--- config.mk ---
export PLATFORM = asap7
export DESIGN_NAME = nibbler_control_unit_flat
export DESIGN_NICKNAME = d
export VERILOG_FILES = /design/src/rtl/nibbler_control_unit_if.sv /design/src/rtl/nibbler_control_unit.sv /design/src/flat_wrapper.sv
export SDC_FILE = /design/constraint.sdc
export NUM_CORES = 1
export LEC_CHECK = 0
export BUFFER_PORTS_ARGS = -buffer_cell BUFx4_ASAP7_75t_R
export CORE_MARGIN = 1
export CORE_UTILIZATION = 30
export CORNER = WC
export DETAILED_ROUTE_END_ITERATION = 8
export SYNTH_ARGS = -nofsm -noshare
export SYNTH_HDL_FRONTEND = slang
export SYNTH_SLANG_ARGS = --single-unit
--- constraint.sdc ---
# times in ps, capacitances in fF
create_clock -name clock -period 1000 [get_ports clock]
set_input_delay 50 -clock clock [delete_from_list [all_inputs] [get_ports clock]]
set_output_delay 50 -clock clock [all_outputs]
set_load 1 [all_outputs]
--- src/rtl/nibbler_control_unit_if.sv ---
// Nibbler control unit bus: ROM fetch, flag inputs and datapath controls.
// master = control unit, slave = ROM/datapath side.
interface nibbler_control_unit_if #(
  parameter int PC_W = 12
);
  logic            run;
  logic [7:0]      program_byte;
  logic            c_in;
  logic            z_in;
  logic            phase;
  logic [PC_W-1:0] pc;
  logic [3:0]      instr;
  logic [3:0]      oprnd;
  logic            c_flag;
  logic            z_flag;
  logic [PC_W-1:0] address_ram;
  logic [1:0]      alu_op;
  logic            acc_we;
  logic            oprnd_oe;
  logic            ram_cs;
  logic            ram_we;
  logic            alu_oe;
  logic            in_oe;
  logic            out_we;

  modport master (
    input  run, program_byte, c_in, z_in,
    output phase, pc, instr, oprnd,
    output c_flag, z_flag, address_ram,
    output alu_op, acc_we, oprnd_oe,
    output ram_cs, ram_we, alu_oe,
    output in_oe, out_we
  );

  modport slave (
    output run, program_byte, c_in, z_in,
    input  phase, pc, instr, oprnd,
    input  c_flag, z_flag, address_ram,
    input  alu_op, acc_we, oprnd_oe,
    input  ram_cs, ram_we, alu_oe,
    input  in_oe, out_we
  );
endinterface

--- src/rtl/nibbler_control_unit.sv ---
// Nibbler fetch/execute sequencer: phase, PC, IR and C/Z flags,
// plus per-cycle datapath control decode.
module nibbler_control_unit #(
  parameter int              PC_W     = 12,
  parameter logic [PC_W-1:0] RESET_PC = '0
) (
  input  logic                  clock,
  input  logic                  reset,
  nibbler_control_unit_if.master bus
);

  typedef enum logic {
    FETCH = 1'b0,
    EXEC  = 1'b1
  } phase_t;

  typedef enum logic [3:0] {
    OP_JC    = 4'h0, OP_JNC   = 4'h1,
    OP_CMPI  = 4'h2, OP_CMPM  = 4'h3,
    OP_LIT   = 4'h4, OP_IN    = 4'h5,
    OP_LD    = 4'h6, OP_ST    = 4'h7,
    OP_JZ    = 4'h8, OP_JNZ   = 4'h9,
    OP_ADDI  = 4'hA, OP_ADDM  = 4'hB,
    OP_JMP   = 4'hC, OP_OUT   = 4'hD,
    OP_NANDI = 4'hE, OP_NANDM = 4'hF
  } op_t;

  phase_t          state, state_nx;
  logic [PC_W-1:0] pc_q, pc_nx;
  logic [3:0]      instr_q, instr_nx;
  logic [3:0]      oprnd_q, oprnd_nx;
  logic            c_q, c_nx;
  logic            z_q, z_nx;

  logic [PC_W-1:0] pc_inc;
  logic [PC_W-1:0] addr;

  logic [1:0] alu_op;
  logic       acc_we;
  logic       oprnd_oe;
  logic       ram_cs;
  logic       ram_we;
  logic       alu_oe;
  logic       in_oe;
  logic       out_we;

  assign pc_inc = pc_q + PC_W'(1);
  assign addr   = PC_W'({oprnd_q, bus.program_byte});

  always_ff @(posedge clock or negedge reset) begin
    if (!reset) begin
      state   <= FETCH;
      pc_q    <= RESET_PC;
      instr_q <= '0;
      oprnd_q <= '0;
      c_q     <= 1'b0;
      z_q     <= 1'b0;
    end else begin
      state   <= state_nx;
      pc_q    <= pc_nx;
      instr_q <= instr_nx;
      oprnd_q <= oprnd_nx;
      c_q     <= c_nx;
      z_q     <= z_nx;
    end
  end

  always_comb begin
    state_nx = state;
    pc_nx    = pc_q;
    instr_nx = instr_q;
    oprnd_nx = oprnd_q;
    c_nx     = c_q;
    z_nx     = z_q;
    alu_op   = 2'b00;
    acc_we   = 1'b0;
    oprnd_oe = 1'b0;
    ram_cs   = 1'b0;
    ram_we   = 1'b0;
    alu_oe   = 1'b0;
    in_oe    = 1'b0;
    out_we   = 1'b0;
    if (bus.run) begin
      unique case (state)
        FETCH: begin
          instr_nx = bus.program_byte[7:4];
          oprnd_nx = bus.program_byte[3:0];
          pc_nx    = pc_inc;
          state_nx = EXEC;
        end
        EXEC: begin
          state_nx = FETCH;
          // Two-byte ops default to skipping the address byte
          pc_nx    = pc_inc;
          unique case (instr_q)
            OP_JC:  if (c_q)  pc_nx = addr;
            OP_JNC: if (!c_q) pc_nx = addr;
            OP_JZ:  if (z_q)  pc_nx = addr;
            OP_JNZ: if (!z_q) pc_nx = addr;
            OP_JMP: pc_nx = addr;
            OP_CMPI: begin
              pc_nx    = pc_q;
              oprnd_oe = 1'b1;
              alu_op   = 2'b01;
              c_nx     = bus.c_in;
              z_nx     = bus.z_in;
            end
            OP_CMPM: begin
              ram_cs = 1'b1;
              alu_op = 2'b01;
              c_nx   = bus.c_in;
              z_nx   = bus.z_in;
            end
            OP_LIT: begin
              pc_nx    = pc_q;
              oprnd_oe = 1'b1;
              acc_we   = 1'b1;
            end
            OP_IN: begin
              pc_nx  = pc_q;
              in_oe  = 1'b1;
              acc_we = 1'b1;
            end
            OP_LD: begin
              ram_cs = 1'b1;
              acc_we = 1'b1;
            end
            OP_ST: begin
              alu_oe = 1'b1;
              ram_cs = 1'b1;
              ram_we = 1'b1;
            end
            OP_ADDI: begin
              pc_nx    = pc_q;
              oprnd_oe = 1'b1;
              acc_we   = 1'b1;
              alu_op   = 2'b10;
              c_nx     = bus.c_in;
              z_nx     = bus.z_in;
            end
            OP_ADDM: begin
              ram_cs = 1'b1;
              acc_we = 1'b1;
              alu_op = 2'b10;
              c_nx   = bus.c_in;
              z_nx   = bus.z_in;
            end
            OP_OUT: begin
              pc_nx  = pc_q;
              alu_oe = 1'b1;
              out_we = 1'b1;
            end
            OP_NANDI: begin
              pc_nx    = pc_q;
              oprnd_oe = 1'b1;
              acc_we   = 1'b1;
              alu_op   = 2'b11;
              z_nx     = bus.z_in;
            end
            OP_NANDM: begin
              ram_cs = 1'b1;
              acc_we = 1'b1;
              alu_op = 2'b11;
              z_nx   = bus.z_in;
            end
          endcase
        end
      endcase
    end
  end

  assign bus.phase       = state;
  assign bus.pc          = pc_q;
  assign bus.instr       = instr_q;
  assign bus.oprnd       = oprnd_q;
  assign bus.c_flag      = c_q;
  assign bus.z_flag      = z_q;
  assign bus.address_ram = addr;
  assign bus.alu_op      = alu_op;
  assign bus.acc_we      = acc_we;
  assign bus.oprnd_oe    = oprnd_oe;
  assign bus.ram_cs      = ram_cs;
  assign bus.ram_we      = ram_we;
  assign bus.alu_oe      = alu_oe;
  assign bus.in_oe       = in_oe;
  assign bus.out_we      = out_we;

endmodule

--- src/flat_wrapper.sv ---
// flat-port wrapper written by rule: the top's interface ports become plain ports
module nibbler_control_unit_flat 
#(
  parameter int              PC_W     = 12,
  parameter logic [PC_W-1:0] RESET_PC = '0
)
  (clock, reset, bus_run, bus_program_byte, bus_c_in, bus_z_in, bus_phase, bus_pc, bus_instr, bus_oprnd, bus_c_flag, bus_z_flag, bus_address_ram, bus_alu_op, bus_acc_we, bus_oprnd_oe, bus_ram_cs, bus_ram_we, bus_alu_oe, bus_in_oe, bus_out_we);
  nibbler_control_unit_if #(.PC_W(PC_W)) bus_i ();
  input  logic clock;
  input  logic reset;
  input wire logic [$bits(bus_i.run)-1:0] bus_run;
  input wire logic [$bits(bus_i.program_byte)-1:0] bus_program_byte;
  input wire logic [$bits(bus_i.c_in)-1:0] bus_c_in;
  input wire logic [$bits(bus_i.z_in)-1:0] bus_z_in;
  output wire logic [$bits(bus_i.phase)-1:0] bus_phase;
  output wire logic [$bits(bus_i.pc)-1:0] bus_pc;
  output wire logic [$bits(bus_i.instr)-1:0] bus_instr;
  output wire logic [$bits(bus_i.oprnd)-1:0] bus_oprnd;
  output wire logic [$bits(bus_i.c_flag)-1:0] bus_c_flag;
  output wire logic [$bits(bus_i.z_flag)-1:0] bus_z_flag;
  output wire logic [$bits(bus_i.address_ram)-1:0] bus_address_ram;
  output wire logic [$bits(bus_i.alu_op)-1:0] bus_alu_op;
  output wire logic [$bits(bus_i.acc_we)-1:0] bus_acc_we;
  output wire logic [$bits(bus_i.oprnd_oe)-1:0] bus_oprnd_oe;
  output wire logic [$bits(bus_i.ram_cs)-1:0] bus_ram_cs;
  output wire logic [$bits(bus_i.ram_we)-1:0] bus_ram_we;
  output wire logic [$bits(bus_i.alu_oe)-1:0] bus_alu_oe;
  output wire logic [$bits(bus_i.in_oe)-1:0] bus_in_oe;
  output wire logic [$bits(bus_i.out_we)-1:0] bus_out_we;
  assign bus_i.run = bus_run;
  assign bus_i.program_byte = bus_program_byte;
  assign bus_i.c_in = bus_c_in;
  assign bus_i.z_in = bus_z_in;
  assign bus_phase = bus_i.phase;
  assign bus_pc = bus_i.pc;
  assign bus_instr = bus_i.instr;
  assign bus_oprnd = bus_i.oprnd;
  assign bus_c_flag = bus_i.c_flag;
  assign bus_z_flag = bus_i.z_flag;
  assign bus_address_ram = bus_i.address_ram;
  assign bus_alu_op = bus_i.alu_op;
  assign bus_acc_we = bus_i.acc_we;
  assign bus_oprnd_oe = bus_i.oprnd_oe;
  assign bus_ram_cs = bus_i.ram_cs;
  assign bus_ram_we = bus_i.ram_we;
  assign bus_alu_oe = bus_i.alu_oe;
  assign bus_in_oe = bus_i.in_oe;
  assign bus_out_we = bus_i.out_we;
  nibbler_control_unit #(.PC_W(PC_W), .RESET_PC(RESET_PC)) u_core (.clock(clock), .reset(reset), .bus(bus_i));
endmodule
Yosys cells after proc, flatten, opt, wreduce, memory -nomap -nowiden
Index checks and enable logic that the tools add are counted.
{"block": "totals", "reg_bits": 23, "input_bits": 13, "output_inout_bits": 44, "word_cells": 70}
{"block": "op_classes", "addsub": 1, "n_eq_ne": 16, "mux": 31, "bitwise": 1, "reduce_logical": 15}
{"cell": "$pmux W12 S6", "count": 1}
{"cell": "$mux W12", "count": 4}
{"cell": "$eq A4 B4 Y1 const B", "count": 8}
{"cell": "$pmux W12 S2", "count": 1}
{"cell": "$mux W1", "count": 21}
{"cell": "$eq A4 B3 Y1 const B", "count": 4}
{"cell": "$add A12 B1 Y12 const B", "count": 1}
{"cell": "$reduce_or A6 Y1", "count": 2}
{"cell": "$eq A4 B2 Y1 const B", "count": 2}
{"cell": "$reduce_or A2 Y1", "count": 4}
{"cell": "$reduce_or A4 Y1", "count": 2}
{"cell": "$reduce_or A7 Y1", "count": 1}
{"cell": "$pmux W2 S3", "count": 1}
{"cell": "$reduce_and A3 Y1", "count": 2}
{"cell": "$reduce_or A5 Y1", "count": 1}
{"cell": "$eq A4 B1 Y1 const B", "count": 1}
{"cell": "$logic_not A4 Y1", "count": 1}
{"cell": "$mux W2", "count": 2}
{"cell": "$reduce_and A2 Y1", "count": 2}
{"cell": "$ne A2 B2 Y1 const B", "count": 1}
{"cell": "$pmux W1 S2", "count": 1}
{"cell": "$not A1 Y1", "count": 1}

Logic depth before layout (Yosys ltp)
{"block": "depth", "word_depth": 5, "ltp_mapped": 8, "ltp_nobuf": 6}

Least setup slack after synthesis
OpenSTA, ideal clock, no wires.
{"block": "synth_timing", "path_type": "register to register", "startpoint": "register u_core.pc_q[0] (netlist: u_core.bus.pc[0])", "endpoint": "register u_core.pc_q[11] (netlist: u_core.bus.pc[11])", "setup_time_ps": 35.4, "arrival_time_ps": 398.6, "required_ps": 964.6, "setup_slack_ps": 565.9, "path_stages_with_launch": 7, "n_path_buf": 0, "synth_period_minus_slack_ps": 434.1, "path_cell_list": "DFFASRHQNx1 -> OR3x2 -> OR3x1 -> NOR2x1 -> AND2x2 -> AND5x1 -> AO221x2"}
{"block": "synth_between", "elab_chain_len": 4, "elab_cells_between_ends": 7, "classes_between": "add/sub (1); mux (6)"}
{"item": "start, declared", "line": "nibbler_control_unit.sv:29", "rtl": "logic [PC_W-1:0] pc_q, pc_nx;"}
{"item": "start signal, assigned", "line": "nibbler_control_unit.sv:60", "rtl": "pc_q <= pc_nx;"}
{"item": "$add A12 B1 Y12 (*)", "line": "nibbler_control_unit.sv:47", "rtl": "assign pc_inc = pc_q + PC_W'(1);"}
{"item": "$mux W12 (on tied branches)"}
{"item": "$pmux W12 S6", "line": "nibbler_control_unit.sv:95", "rtl": "unique case (instr_q)"}
{"item": "$pmux W12 S2 (*)", "line": "nibbler_control_unit.sv:84", "rtl": "unique case (state)"}
Mark *: on every way between the ends. The rest lies on a longest branch, timed or not.
A chain may end at the register's enable or synchronous reset.

Worst setup path after layout
{"block": "layout_timing", "startpoint": "register u_core.state (netlist: u_core.bus.phase)", "endpoint": "register u_core.pc_q[9] (netlist: u_core.bus.pc[9])"}
{"block": "layout_between", "elab_chain_len": 2, "elab_cells_between_ends": 4, "classes_between": "eq/ne (1); mux (1); bitwise (1); reduce/logical (1)"}
{"item": "start, declared", "line": "nibbler_control_unit.sv:28", "rtl": "phase_t state, state_nx;"}
{"item": "start signal, assigned", "line": "nibbler_control_unit.sv:59", "rtl": "state <= state_nx;"}
{"item": "$ne A2 B2 Y1 (no source line) or $not A1 Y1 (tied branches)"}
{"item": "$reduce_and A2 Y1 (no source line) or $pmux W12 S2 (tied branches)"}
Parallel ways exist; a longest one is shown, timed or not.

==> reports/results.txt <==
Crit path kind: register to register
Crit path max fanout: 14
Total gr overflow: 0
Fin crit period: 574.4 ps
Hold Crit Class: primary input to register
Largest net degree at the start of global routing: 23
Sequential Area: 8.719 µm²
Site Rows: 32
Syn Std Cell Area: 23.84 µm²
Final setup fails: 0
Worst slew pin tran: 258.0 ps
GRT Total Usage: 5.728%
First drt pass iteration count: 3
Top cell type by total area after synthesis: DFFASRHQNx1
# DRC: 0
Number of buffers added on ports: 56
Post-synth top cells: AO21x1 (27), DFFASRHQNx1 (23), INVx1 (22)
Worst vdd ir: 0.0009606 V
Die Wd: 10.91 µm
Multi-input gate area: 11.77 µm²
Synth top area cells: DFFASRHQNx1 (37%), AO21x1 (9.9%), AND3x1 (7.7%), BUFx2 (5.5%), INVx1 (4.0%)
# diodes: 0
Post-Syn Instances: 188
Startpoint types: register
Core Region: 76.52 µm²
Yosys top cell area share: 36.57%
Final Skew: 8.513 ps
Initial Util: 31.15%
Post-synth cell types: 32
Final hold violation count: 0
Critical Path RT: 1058 ps
Max cap viols: 0
Clock transition at the registers of the reported paths: 68 ps
Final number of max-transition violations: 0
Worst Path Arrival: 632 ps
DRT iter0 DRCs: 42
Routed WL: 563 µm
Top Family by Delay on Critical Path: compound AO/OA/AOI/OAI gates
Max Freq: 1741 MHz
Gpl congestion: 0.5505
PD cells: 4890 mW/mm²
Period utilisation layout: 57.44%
Vias in the first global route: 1787
Setup crit end kind: register
Post-DR wirelength/cell: 1.799 µm
Longest Clk Path Bufs: 2
Via count: 1929
Worst-Skew Late Latency: 75 ps
Bufs and invs on worst path: 1
RSZ-0062 raised after global routing: false
Critical path cell sequence: INVx3, AND2x2, AOI221x1, AND3x1, AO221x2
Global-route wire length before repair: 884 µm
Relative slew margins: 19.38%
Slowest stage delay, CP: 167 ps
CTS tree: built
FF-to-FF setup slack: 426 ps
Area delta synth->final: 29.85%
Dominant cell by count in the synthesized netlist: AO21x1
Average size of a mapped cell: 0.1268 µm²
Final antenna-violating net count: 0
Synth Warn #: 1
Die area: 119.1 µm²
Leak pwr: 339.6 nW
Clock sinks: 23
IO Count: 57
Ys async rst share: 100.0%
Final HPWL DP: 428.7 µm
Die H: 10.91 µm
Slowest cell on crit path: DFFASRHQNx1
Primary FF master, synth: DFFASRHQNx1
Status: complete, no violations
Setup Buffers After CTS: 0
Vias per cell: 6.163
H-tree depth: 1
Cts bufs inserted: 3
Share of layout cells above drive strength 1: 37.75%
# fillers: 435
CTS root buf: BUFx2
Fin util: 40.45%
Register area share after synthesis: 36.57%
Setup TNS Final: 0 ps
FF+latch count, synth: 23
Final #Nets: 263
-- cells by family after synthesis --
| group | Yosys count | synth area share (%) |
|---|---|---|
| xor gates and xnor gates | 2 | 1.346 |
| buffers and inverters | 50 | 13.88 |
| other | 1 | 0.1835 |
| and+or+nand+nor | 61 | 23.67 |
| DFF | 23 | 36.57 |
| AOI/OAI and AO/OA | 51 | 24.34 |
-- what timing repair did --
item / 4_1_cts / 5_1_grt
hold buffers: 3 / 0
resized for setup: 0 / 0
hold endpoints to repair: 23 / 0
-- stage by stage --
| stage | std cells | instance area (µm²) | hold slack (ps) | worst slack [ps] | power, mW |
|---|---|---|---|---|---|
| floorplan | 210 | 24.80 | 21.75 | 565.9 | 0.1158 |
| global placement | 306 | 30.31 | 73.19 | 440.6 | 0.1395 |
| detailed placement | 306 | 30.31 | 73.92 | 426.7 | 0.1398 |
| CTS | 313 | 30.95 | 12.20 | 425.0 | 0.1524 |
| global route | 313 | 30.95 | 7.691 | 406.2 | 0.1582 |
| finish | 313 | 30.95 | 12.15 | 425.6 | 0.1514 |
-- where the power goes --
| part | switching (mW) | leakage (nW) | internal, mW | total, mW |
|---|---|---|---|---|
| sequential | 0.0135 | 54.5 | 0.0357 | 0.0492 |
| clock | 0.00692 | 7.07 | 0.00573 | 0.0127 |
| combinational | 0.0412 | 278 | 0.0480 | 0.0895 |
| total | 0.0616 | 340 | 0.0894 | 0.151 |
-- cells in the final DEF, fill, tap and decap left out, drive strengths merged, types with 2 or more instances in the layout --
cell       netlist  routed
BUF             24      63
AO21            27      27
INV             26      26
DFFASRHQN       23      23
TIEHI            1      23
AND3            21      21
NOR2             8       8
NAND2            8       8
AND4             6       6
AND2             5       5
AO221            5       5
OR2              4       4
AO22             4       4
OR3              4       4
OR4              3       3
OA21             3       3
OA211            3       3
AOI22            3       3
XNOR2            2       2
AOI221           2       2
OAI21            2       2
-- flip-flops by register name, indices dropped and copies added, names as in the netlist --
register / cells
u_core.bus.c_flag: 1
u_core.bus.instr: 4
u_core.bus.oprnd: 4
u_core.bus.pc: 12
u_core.bus.phase: 1
u_core.bus.z_flag: 1
-- worst register-to-register path, stage by stage, from the launching register on --
cell and delay [ps]:
DFFASRHQNx1 167, INVx3 46, AND2x2 63, AOI221x1 131
AND3x1 94, AO221x2 56
-- cell type report --
class | count | area share [%]
multi-input combinational | 114 | 38.01
tie | 23 | 3.250
sequential | 23 | 28.17
clock buffer | 4 | 1.366
timing repair buffer | 59 | 19.17
inverter | 26 | 4.004
tap | 64 | 6.029
-- final timing paths --
kind / startpoint / endpoint / cells after the start
max: u_core.bus.phase$_DFFE_PN0P_ / u_core.bus.pc[9]$_DFFE_PN0P_ / 5
min: bus_program_byte[2] / u_core.bus.pc[2]$_DFFE_PN0P_ / 2
max reg2reg: u_core.bus.phase$_DFFE_PN0P_ / u_core.bus.pc[9]$_DFFE_PN0P_ / 5
min reg2reg: u_core.bus.pc[6]$_DFFE_PN0P_ / u_core.bus.pc[6]$_DFFE_PN0P_ / 1
max in group asynchronous: reset / u_core.bus.pc[1]$_DFFE_PN0P_ / 4
min in group asynchronous: reset / u_core.bus.pc[2]$_DFFE_PN0P_ / 3
-- metal layers --
layer | share of wire, % | vias up | routed length (µm) | track usage [%]
M1 | - | 736 | - | -
M2 | 41 | 1062 | 229 | 13.21
M3 | 47 | 102 | 265 | 10.83
M4 | 8.7 | 29 | 49 | 2.441
M5 | 3.2 | 0 | 18 | 1.563
M6 | 0 | 0 | 0 | 0
M7 | 0 | - | 0 | 0
(Power assumes the default switching activity.)
